==> config.mk <==
export PLATFORM = asap7
export DESIGN_NAME = hazard_unit_mc
export DESIGN_NICKNAME = d
export VERILOG_FILES = /design/src/rtl/hazard_unit_mc.sv
export SDC_FILE = /design/constraint.sdc
export NUM_CORES = 1
export LEC_CHECK = 0
export BUFFER_PORTS_ARGS = -buffer_cell BUFx2_ASAP7_75t_R
export CAP_MARGIN = 30
export CORE_MARGIN = 0.5
export CORE_UTILIZATION = 35
export CORNER = TC
export DETAILED_ROUTE_END_ITERATION = 7
export REMOVE_ABC_BUFFERS = 1
export SLEW_MARGIN = 40
export SYNTH_ARGS = -nofsm -noshare
export SYNTH_HDL_FRONTEND = slang
export SYNTH_SLANG_ARGS = --single-unit
==> constraint.sdc <==
# times in ps, capacitances in fF
create_clock -name clk -period 780 [get_ports clk]
set_input_delay 156 -clock clk [delete_from_list [all_inputs] [get_ports clk]]
set_output_delay 156 -clock clk [all_outputs]
set_load 2 [all_outputs]
==> src/rtl/hazard_unit_mc.sv <==
// Multi-cycle hazard controller for the 5-stage RV32I pipeline: M/W forwarding, branch flush,
// load-use stall of configurable length, mul/div and data-memory wait stalls, stall-cycle counter.
//
// state    | meaning
// RUN      | no multi-cycle hazard in progress
// LOADWAIT | load-use stall still has cnt_q cycles to run
// MULDIV   | waiting for the mul/div unit to finish
// MEMWAIT  | waiting for data memory; frz_q marks a load-use stall parked underneath
module hazard_unit_mc #(
  parameter int ADDRESS_WIDTH   = 5,
  parameter int FORWARD_WIDTH   = 2,
  parameter int LOAD_USE_CYCLES = 1,
  parameter int CNT_WIDTH       = 3,
  parameter int PERF_WIDTH      = 16
) (
  input  logic                     clk,
  input  logic                     rst_n,
  input  logic [ADDRESS_WIDTH-1:0] Rs1D,
  input  logic [ADDRESS_WIDTH-1:0] Rs2D,
  input  logic [ADDRESS_WIDTH-1:0] Rs1E,
  input  logic [ADDRESS_WIDTH-1:0] Rs2E,
  input  logic [ADDRESS_WIDTH-1:0] RdE,
  input  logic                     ResultSrcE0,
  input  logic                     PCSrcE,
  input  logic                     MulDivE,
  input  logic                     MulDivDoneE,
  input  logic [ADDRESS_WIDTH-1:0] RdM,
  input  logic                     RegWriteM,
  input  logic                     DMemReqM,
  input  logic                     DMemReadyM,
  input  logic [ADDRESS_WIDTH-1:0] RdW,
  input  logic                     RegWriteW,
  output logic                     StallF,
  output logic                     StallD,
  output logic                     StallE,
  output logic                     StallM,
  output logic                     FlushD,
  output logic                     FlushE,
  output logic                     FlushM,
  output logic                     FlushW,
  output logic [FORWARD_WIDTH-1:0] ForwardAE,
  output logic [FORWARD_WIDTH-1:0] ForwardBE,
  output logic [1:0]               HzState,
  output logic [PERF_WIDTH-1:0]    StallCount
);

  localparam logic [1:0] S_RUN      = 2'b00;
  localparam logic [1:0] S_LOADWAIT = 2'b01;
  localparam logic [1:0] S_MULDIV   = 2'b10;
  localparam logic [1:0] S_MEMWAIT  = 2'b11;

  logic [1:0]            state_q, state_d;
  logic [CNT_WIDTH-1:0]  cnt_q, cnt_d;
  logic                  frz_q, frz_d;
  logic [PERF_WIDTH-1:0] perf_q, perf_d;

  logic memstall, mdstall, branch, lwstall, lw_pend;

  always_comb begin
    ForwardAE = FORWARD_WIDTH'(2'b00);
    if (RegWriteM && RdM != '0 && RdM == Rs1E)      ForwardAE = FORWARD_WIDTH'(2'b10);
    else if (RegWriteW && RdW != '0 && RdW == Rs1E) ForwardAE = FORWARD_WIDTH'(2'b01);
  end

  always_comb begin
    ForwardBE = FORWARD_WIDTH'(2'b00);
    if (RegWriteM && RdM != '0 && RdM == Rs2E)      ForwardBE = FORWARD_WIDTH'(2'b10);
    else if (RegWriteW && RdW != '0 && RdW == Rs2E) ForwardBE = FORWARD_WIDTH'(2'b01);
  end

  assign memstall = DMemReqM & ~DMemReadyM;
  assign mdstall  = MulDivE & ~MulDivDoneE;
  assign branch   = PCSrcE & ~memstall & ~mdstall;
  assign lwstall  = ResultSrcE0 & (RdE != '0) & ((RdE == Rs1D) | (RdE == Rs2D))
                    & ~branch & ~memstall & ~mdstall;
  // A load-use stall is owed both in LOADWAIT and while parked under a memory wait.
  assign lw_pend  = (state_q == S_LOADWAIT) | ((state_q == S_MEMWAIT) & frz_q);

  always_comb begin
    StallF = 1'b0; StallD = 1'b0; StallE = 1'b0; StallM = 1'b0;
    FlushD = 1'b0; FlushE = 1'b0; FlushM = 1'b0; FlushW = 1'b0;
    if (memstall) begin
      StallF = 1'b1; StallD = 1'b1; StallE = 1'b1; StallM = 1'b1; FlushW = 1'b1;
    end else if (mdstall) begin
      StallF = 1'b1; StallD = 1'b1; StallE = 1'b1; FlushM = 1'b1;
    end else if (branch) begin
      FlushD = 1'b1; FlushE = 1'b1;
    end else if (lwstall || lw_pend) begin
      StallF = 1'b1; StallD = 1'b1; FlushE = 1'b1;
    end
  end

  always_comb begin
    state_d = S_RUN;
    cnt_d   = cnt_q;
    frz_d   = 1'b0;
    if (memstall) begin
      state_d = S_MEMWAIT;
      frz_d   = lw_pend;
    end else if (lw_pend) begin
      if (cnt_q == CNT_WIDTH'(1)) begin
        state_d = S_RUN;
        cnt_d   = '0;
      end else begin
        state_d = S_LOADWAIT;
        cnt_d   = cnt_q - CNT_WIDTH'(1);
      end
    end else if (mdstall) begin
      state_d = S_MULDIV;
    end else if (lwstall && LOAD_USE_CYCLES > 1) begin
      state_d = S_LOADWAIT;
      cnt_d   = CNT_WIDTH'(LOAD_USE_CYCLES - 1);
    end
  end

  assign perf_d = (StallF && perf_q != '1) ? perf_q + PERF_WIDTH'(1) : perf_q;

  always_ff @(posedge clk or negedge rst_n) begin
    if (!rst_n) begin
      state_q <= S_RUN;
      cnt_q   <= '0;
      frz_q   <= 1'b0;
      perf_q  <= '0;
    end else begin
      state_q <= state_d;
      cnt_q   <= cnt_d;
      frz_q   <= frz_d;
      perf_q  <= perf_d;
    end
  end

  assign HzState    = state_q;
  assign StallCount = perf_q;

endmodule

==> flow_summary.toml, run 1 <==
[run_status]
run_status = "complete, no violations"

[worst_setup_path]
worst-setup-path-type = "in2out"
crit_required_ps = 624
path_cells = "BUFx2, XOR2x2, OR5x1, AO21x1, OA211x2, INVx1, BUFx2"
cp-start-kind = "input pin"
r2r_setup_slack_ps = 439
crit_family = "compound AO/OA/AOI/OAI gates"
crit_fanout = 3
crit_buf_inv = 3
critPathMostFrequentCell = "BUFx2"
arrival_ps = 360
critPathCaptureType = "output pin"
cpMaxStageDelayCell = "OR5x1"
slowest_delay_ps = 53

[logic_synthesis]
synth_area_leader_cell = "DFFASRHQNx1"
async_flop_share_pct = 100
synthTopCellsByArea = "DFFASRHQNx1 34%, XNOR2x2 17%, XOR2x2 6.6%"
yosysWarnings = 1
netlist_area_um2 = 24.3
syn_avg_cell_area_um2 = 0.145
yosysUniqueCellTypes = 32
syn_inst = 167
seq_area_frac_synth_pct = 34.4
synth_top_area_share_pct = 34.4
ys.flop_type = "DFFASRHQNx1"
ys_ff_latch = 22

[drt]
wl_m2_um = 162
vias = 1762
route.m3.wl_um = 212
routedWlPerCell_um = 1.36
avgViaCountPerCell = 5.47
antenna_left = 0
firstDrtPassIters = 2
route.m4.wl_um = 36
postRouteWirelength_um = 439
drtIter0Drc = 18
drcViolationCount = 0

[floorplan]
core-area_um2 = 66.9
initial_core_util_pct = 36.3
io_pins = 75
fp.dieW_um = 9.33
rows = 30
fp.dieH_um = 9.33
dieArea_um2 = 87.0

[cells_and_area]
instances_no_fill = 322
register_area_um2 = 8.34
final_cell_mix = "77 x BUFx2, 26 x XNOR2x2, 25 x INVx1, 22 x DFFASRHQNx1, 22 x TIEHIx1"
nets = 308
area_growth_pct = 32.4
stdcell_area_um2 = 32.1
multi_input_area_um2 = 14.2
final_common_cell = "BUFx2"
n_antenna_cell = 0
drive_gt1_share_pct = 51.5
num-fill-cells = 391

[place]
dp_hpwl_um = 379
port_buffers = 74
finalWeightedCongestion = 0.551
place_inst = 318
placed_area_um2 = 31.8
dp_slack_ps = 264

[timing]
fin_skew_ps = 5.34
setup-tns-final_ps = 0
drv_slew = 0
min_period_over_period_pct = 66.1
finalSetupViolCount = 0
worst_pin_slew_ps = 94.9
worst_slack_ps = 264
whs_ps = 70.1
hold_viol = 0
maxSlewHeadroom_pct = 70.4
period_minus_slack_ps = 516
max_clock_freq_mhz = 1940
rsz0062_at_grt = "false"

[clocking]
clk_pin_slew_ps = 41
cts-root-buf = "BUFx2"
cts_max_level = 1
clock_path_buffers = 2
clk_latency_ps = 50
cts_buffers = 3
cts_sinks = 22
holdBufCountCts = 0
postCtsResizedCells = 0
tritoncts = "done"
post_cts.repair.setup_buffers = 0

[pwr]
ir_worst_vdd_mv = 0.760
power_per_cell_area_nw_per_um2 = 3980
leakagePower_nw = 22.5

[global_route]
grt_pass1_wl_um = 739
grt_start_max_net_pins = 23
grt_pass1_vias = 1860
overflow = 0
track_usage_pct = 6.42

[job]
cap_violations = 0

[min_path]
hold_class = "reg2reg"
[metal layers]
layer / track usage, % / vias to the layer above / part of all wire, %
M7: 0 / - / 0
M6: 0 / 0 / 0
M5: 2.74 / 0 / 6.4
M4: 1.83 / 52 / 8.2
M3: 13.1 / 107 / 48
M2: 13.6 / 895 / 37
M1: - / 708 / -
[through the flow]
step | total power [mW] | utilization, %
after detailed placement | 0.114 | 47.6
after global routing | 0.133 | 48.0
after CTS | 0.129 | 48.0
after global placement | 0.114 | 47.6
final | 0.128 | 48.0
after floorplan | 0.0952 | -
[power breakdown]
part | switching, mW | internal [mW]
sequential | 0.00961 | 0.0413
clock | 0.0106 | 0.00454
combinational | 0.0282 | 0.0336
[path summary, 6_finish.rpt]
kind / to / depth (start not counted) / startpoint
worst max register to register: StallCount[8]$_DFFE_PN0P_ / 6 / StallCount[0]$_DFFE_PN0P_
worst min register to register: StallCount[13]$_DFFE_PN0P_ / 2 / StallCount[13]$_DFFE_PN0P_
max in group asynchronous: HzState[1]$_DFF_PN0_ / 1 / rst_n
worst min-delay path: StallCount[13]$_DFFE_PN0P_ / 2 / StallCount[13]$_DFFE_PN0P_
min in group asynchronous: StallCount[12]$_DFFE_PN0P_ / 1 / rst_n
worst max-delay path: StallD / 7 / RdE[1]
[layout make-up]
class	count	area share, %
repair buffers	74	16.8
multi-input cells	113	44.1
well taps	60	5.44
clock inverters	1	0.227
tie cells	22	2.99
inverters	27	3.77
flip-flops and latches	22	26.0
clock buffers	3	0.681
[Yosys cell counts, types with 2 or more instances]
cell         instances
XNOR2x2             26
INVx1               25
DFFASRHQNx1         22
XOR2x2              10
XNOR2x1              7
AND2x2               6
NAND2x1              6
NOR2x1               6
OA21x2               6
OR4x1                6
OR5x1                6
AND3x1               5
OR3x1                5
AO21x1               4
OAI21x1              4
AND4x1               2
AND5x1               2
BUFx2                2
INVx2                2
OA211x2              2
OR4x2                2
[tightest hold or removal path: stages (launching register included)]
cell and delay [ps]:
DFFASRHQNx1 64, INVx1 17, XNOR2x1 10
[cells by family after synthesis]
family          Yosys count  share of synthesized area, %
simple gates             51                          21.1
xor+xnor                 43                          28.8
buf+inv                  31                          7.03
flops                    22                          34.4
compound gates           19                          8.53
other cells               1                         0.180
[state kept, by name, indices dropped and copies added (netlist names)]
register,cells
StallCount,16
HzState,2
cnt_q,3
frz_q,1
Power figures use the tool's default switching activity.
==> run 2, diff against run 1 <==
Clock period 780 ps to 520 ps, I/O delays scaled along.
==> run 2 against run 1 <==
- routed wire length is 1.4% lower
- critical path depth did not move
- hold slack lost 9.9 ps
- die area stayed put
- global-route usage about the same
- combinational power up 50%
==> flow_summary.toml, run 2 (same netlist as run 1, synthesis figures left out) <==
[run_status]
run_status = "complete, no violations"

[clocking]
clk_latency_ps = 47
tritoncts = "done"
cts_buffers = 3
clk_pin_slew_ps = 36
cts-root-buf = "BUFx2"
clock_path_buffers = 2
cts_max_level = 1
postCtsResizedCells = 0
post_cts.repair.setup_buffers = 0
cts_sinks = 22
holdBufCountCts = 0

[drt]
postRouteWirelength_um = 433
antenna_left = 0
drcViolationCount = 0
avgViaCountPerCell = 5.64
route.m3.wl_um = 213
vias = 1811
drtIter0Drc = 18
routedWlPerCell_um = 1.35
wl_m2_um = 162
firstDrtPassIters = 3
route.m4.wl_um = 30

[timing]
period_minus_slack_ps = 410
maxSlewHeadroom_pct = 69.7
setup-tns-final_ps = 0
rsz0062_at_grt = "false"
drv_slew = 0
fin_skew_ps = 4.65
worst_pin_slew_ps = 97.0
max_clock_freq_mhz = 2440
finalSetupViolCount = 0
worst_slack_ps = 110
min_period_over_period_pct = 78.9
hold_viol = 0

[global_route]
grt_pass1_vias = 1897
grt_start_max_net_pins = 23
overflow = 0
track_usage_pct = 6.47
grt_pass1_wl_um = 752

[pwr]
ir_worst_vdd_mv = 1.30
leakagePower_nw = 22.4
power_per_cell_area_nw_per_um2 = 5890

[worst_setup_path]
cp-start-kind = "input pin"
crit_required_ps = 416
crit_fanout = 3
worst-setup-path-type = "in2out"
critPathCaptureType = "output pin"
arrival_ps = 306

[cells_and_area]
nets = 308
n_antenna_cell = 0
largest_register_ffs = 16
final_common_cell = "BUFx2"
final_cell_mix = "77 x BUFx2, 26 x XNOR2x2, 25 x INVx1, 22 x DFFASRHQNx1, 22 x TIEHIx1"
drive_gt1_share_pct = 51.3
area_growth_pct = 32.1
instances_no_fill = 321

[floorplan]
fp.dieW_um = 9.33
dieArea_um2 = 87.0
rows = 30
fp.dieH_um = 9.33
io_pins = 75
core-area_um2 = 66.9
initial_core_util_pct = 36.3

[min_path]
hold_class = "in2async"

[place]
dp_hpwl_um = 373
dp_slack_ps = 108
place_inst = 318
port_buffers = 74
finalWeightedCongestion = 0.551

[job]
cap_violations = 0
[run 2: cell count changes in the layout (fill, tap and decap cells not counted), sizes merged]
| cell | delta |
|---|---|
| INV | -1 |
[run 2: through the flow]
step / hold WS, ps / power, mW / util (%) / area [µm²]
final: 60.3 / 0.189 / 47.9 / 32.1
after global routing: 63.0 / 0.197 / 47.9 / 32.1
after CTS: 63.2 / 0.191 / 47.9 / 32.1
after detailed placement: 71.8 / 0.171 / 47.6 / 31.8
after global placement: 72.4 / 0.170 / 47.6 / 31.8
after floorplan: 74.3 / 0.143 / - / 24.7
[run 2: area by class of cell]
type                    count  area (µm²)
clock buffers               3       0.219
well taps                  60        1.75
flip-flops and latches     22        8.34
tie cells                  22       0.962
multi-input cells         113        14.2
inverters                  27        1.21
repair buffers             74        5.39
fillers                   396        34.9
[run 2: final timing paths]
path	from	endpoint	slack [ps]	cells past startpoint
max in group asynchronous	rst_n	HzState[1]$_DFF_PN0_	429	1
worst max register to register	StallCount[0]$_DFFE_PN0P_	StallCount[8]$_DFFE_PN0P_	180	6
worst min-delay path	rst_n	StallCount[12]$_DFFE_PN0P_	60	1
worst min register to register	StallCount[8]$_DFFE_PN0P_	StallCount[8]$_DFFE_PN0P_	70	2
worst max-delay path	RdE[1]	StallD	110	7
min in group clk	StallCount[8]$_DFFE_PN0P_	StallCount[8]$_DFFE_PN0P_	70	2
[run 2: where the power goes]
group / leakage, nW / internal [mW] / total, mW / switching (mW)
sequential: 3.66 / 0.0620 / 0.0764 / 0.0144
combinational: 18.6 / 0.0504 / 0.0924 / 0.0419
clock: 0.205 / 0.00606 / 0.0202 / 0.0142
[run 2: worst max-delay path, stage by stage]
cell and delay, ps:
BUFx2 19, XOR2x2 27, OR5x1 52, AO21x1 25
OA211x2 41, INVx1 14, BUFx2 23
[run 2: metal layers]
layer	share of wire (%)	GRT usage (%)	vias to the layer above
M1	-	-	707
M2	37	14.1	953
M3	49	13.4	96
M4	6.9	1.50	55
M5	6.2	2.45	0
M6	0	0	0
M7	0	0	-
==> run 3, diff against run 2 <==
Clock period 520 ps to 342 ps, I/O delays scaled along.
==> run 3 against run 2 <==
- critical path depth did not move
- first-iteration DRC count rose to 2.8 times the previous value
- via count rose by 1.0%
- critical endpoint unchanged
- largest cell class unchanged
- largest power group unchanged
==> flow_summary.toml, run 3 (same netlist as run 1, synthesis figures left out) <==
[worst_setup_path]
slowest_delay_ps = 53
cp-start-kind = "input pin"
worst-setup-path-type = "in2out"
cpMaxStageDelayCell = "OR5x1"
path_cells = "BUFx2, XOR2x2, OR5x1, AO21x1, OA211x2, INVx1, BUFx2"
critPathMostFrequentCell = "BUFx2"
r2r-end = "StallCount[8]$_DFFE_PN0P_"
rr_worst_depth = 6
crit_family = "compound AO/OA/AOI/OAI gates"
crit_buf_inv = 3
crit_fanout = 3
arrival_ps = 266
critPathCaptureType = "output pin"
r2r_setup_slack_ps = 29
crit_required_ps = 274
r2r_start = "StallCount[12]$_DFFE_PN0P_"

[timing]
hold_viol = 0
rsz0062_at_grt = "false"
max_clock_freq_mhz = 2990
maxSlewHeadroom_pct = 68.5
setup-tns-final_ps = 0
worst_pin_slew_ps = 101
drv_slew = 0
fin_skew_ps = 4.75
whs_ps = 24.8
period_minus_slack_ps = 334
finalSetupViolCount = 0
min_period_over_period_pct = 97.7

[place]
port_buffers = 74
dp_hpwl_um = 386
finalWeightedCongestion = 0.557

[drt]
vias = 1830
postRouteWirelength_um = 454
avgViaCountPerCell = 5.58
drcViolationCount = 0
routedWlPerCell_um = 1.38
antenna_left = 0
firstDrtPassIters = 3
drtIter0Drc = 50

[global_route]
overflow = 0
grt_pass1_wl_um = 776
track_usage_pct = 6.69
grt_start_max_net_pins = 23
grt_pass1_vias = 1916

[clocking]
clk_pin_slew_ps = 40
postCtsResizedCells = 0
post_cts.repair.setup_buffers = 0
clock_path_buffers = 2
tritoncts = "done"
cts_max_level = 1
cts_sinks = 22
holdBufCountCts = 0
cts_buffers = 3
cts-root-buf = "BUFx2"
clk_latency_ps = 49

[floorplan]
fp.dieH_um = 9.33
core-area_um2 = 66.9
initial_core_util_pct = 36.3
fp.dieW_um = 9.33
io_pins = 75
rows = 30
dieArea_um2 = 87.0

[cells_and_area]
drive_gt1_share_pct = 52.6
final_cell_mix = "77 x BUFx2, 26 x XNOR2x2, 25 x INVx1, 22 x DFFASRHQNx1, 22 x TIEHIx1"
final_common_cell = "BUFx2"
multi_input_area_um2 = 14.2
area_growth_pct = 35.0
nets = 314
register_area_um2 = 8.34
num-fill-cells = 372
largest_register_ffs = 16
n_antenna_cell = 0

[pwr]
ir_worst_vdd_mv = 1.93
power_per_cell_area_nw_per_um2 = 9440
leakagePower_nw = 23.4
power_mw = 0.309

[run_status]
run_status = "complete, no violations"

[job]
cap_violations = 0

[min_path]
hold_class = "in2async"
-- run 3: cell count changes in the layout (fill, tap and decap cells not counted) --
cell / change
BUFx8: +1
BUFx3: +6
-- run 3: final cells by class --
cell class	instances	area share, %
timing repair buffer	80	18.1
clock buffer	4	1.20
inverter	27	3.69
multi-input combinational	113	43.3
sequential	22	25.5
tap	60	5.34
tie	22	2.94
-- run 3: through the flow --
stage | std cells | worst slack [ps] | instance area, µm² | utilization, %
floorplan | 184 | 24.0 | 24.7 | -
global placement | 324 | 9.48 | 32.4 | 48.4
finish | 328 | 7.93 | 32.8 | 49.0
CTS | 328 | 6.64 | 32.8 | 49.0
global route | 328 | 1.06 | 32.8 | 49.0
detailed placement | 324 | 6.84 | 32.4 | 48.4
-- run 3: metal layers --
| metal | share of wire, % | global-route usage, % | up-vias | wire length, µm |
|---|---|---|---|---|
| M7 | 0 | 0 | - | 0 |
| M6 | 0 | 0 | 0 | 0 |
| M5 | 6.6 | 2.94 | 0 | 30 |
| M4 | 6.2 | 1.97 | 55 | 28 |
| M3 | 48 | 13.4 | 84 | 220 |
| M2 | 38 | 14.4 | 971 | 174 |
| M1 | - | - | 720 | - |
-- run 3: worst max path at each step --
stage / from / to / slack [ps] / depth (start not counted)
finish: RdE[0] / StallD / 8 / 7
global route: RdE[1] / StallD / 1 / 7
CTS: RdE[1] / StallD / 7 / 7
detailed placement: RdE[1] / StallD / 7 / 7
global placement: RdE[1] / StallF / 9 / 7
floorplan: StallCount[0]$_DFFE_PN0P_ / StallCount[8]$_DFFE_PN0P_ / 24 / 6
-- run 3: report_power, final --
part / internal, mW / total, mW / switching [mW]
Sequential: 0.0941 / 0.109 / 0.0152
Clock: 0.0189 / 0.0428 / 0.0239
Combinational: 0.0844 / 0.157 / 0.0728
-- run 3: worst reg2reg max path: cells and delay by family, from the launching register on --
| kind | cells | stage delay, ps |
|---|---|---|
| simple gates | 4 | 171 |
| flops | 1 | 80 |
| xor+xnor | 1 | 22 |
| compound gates | 1 | 21 |
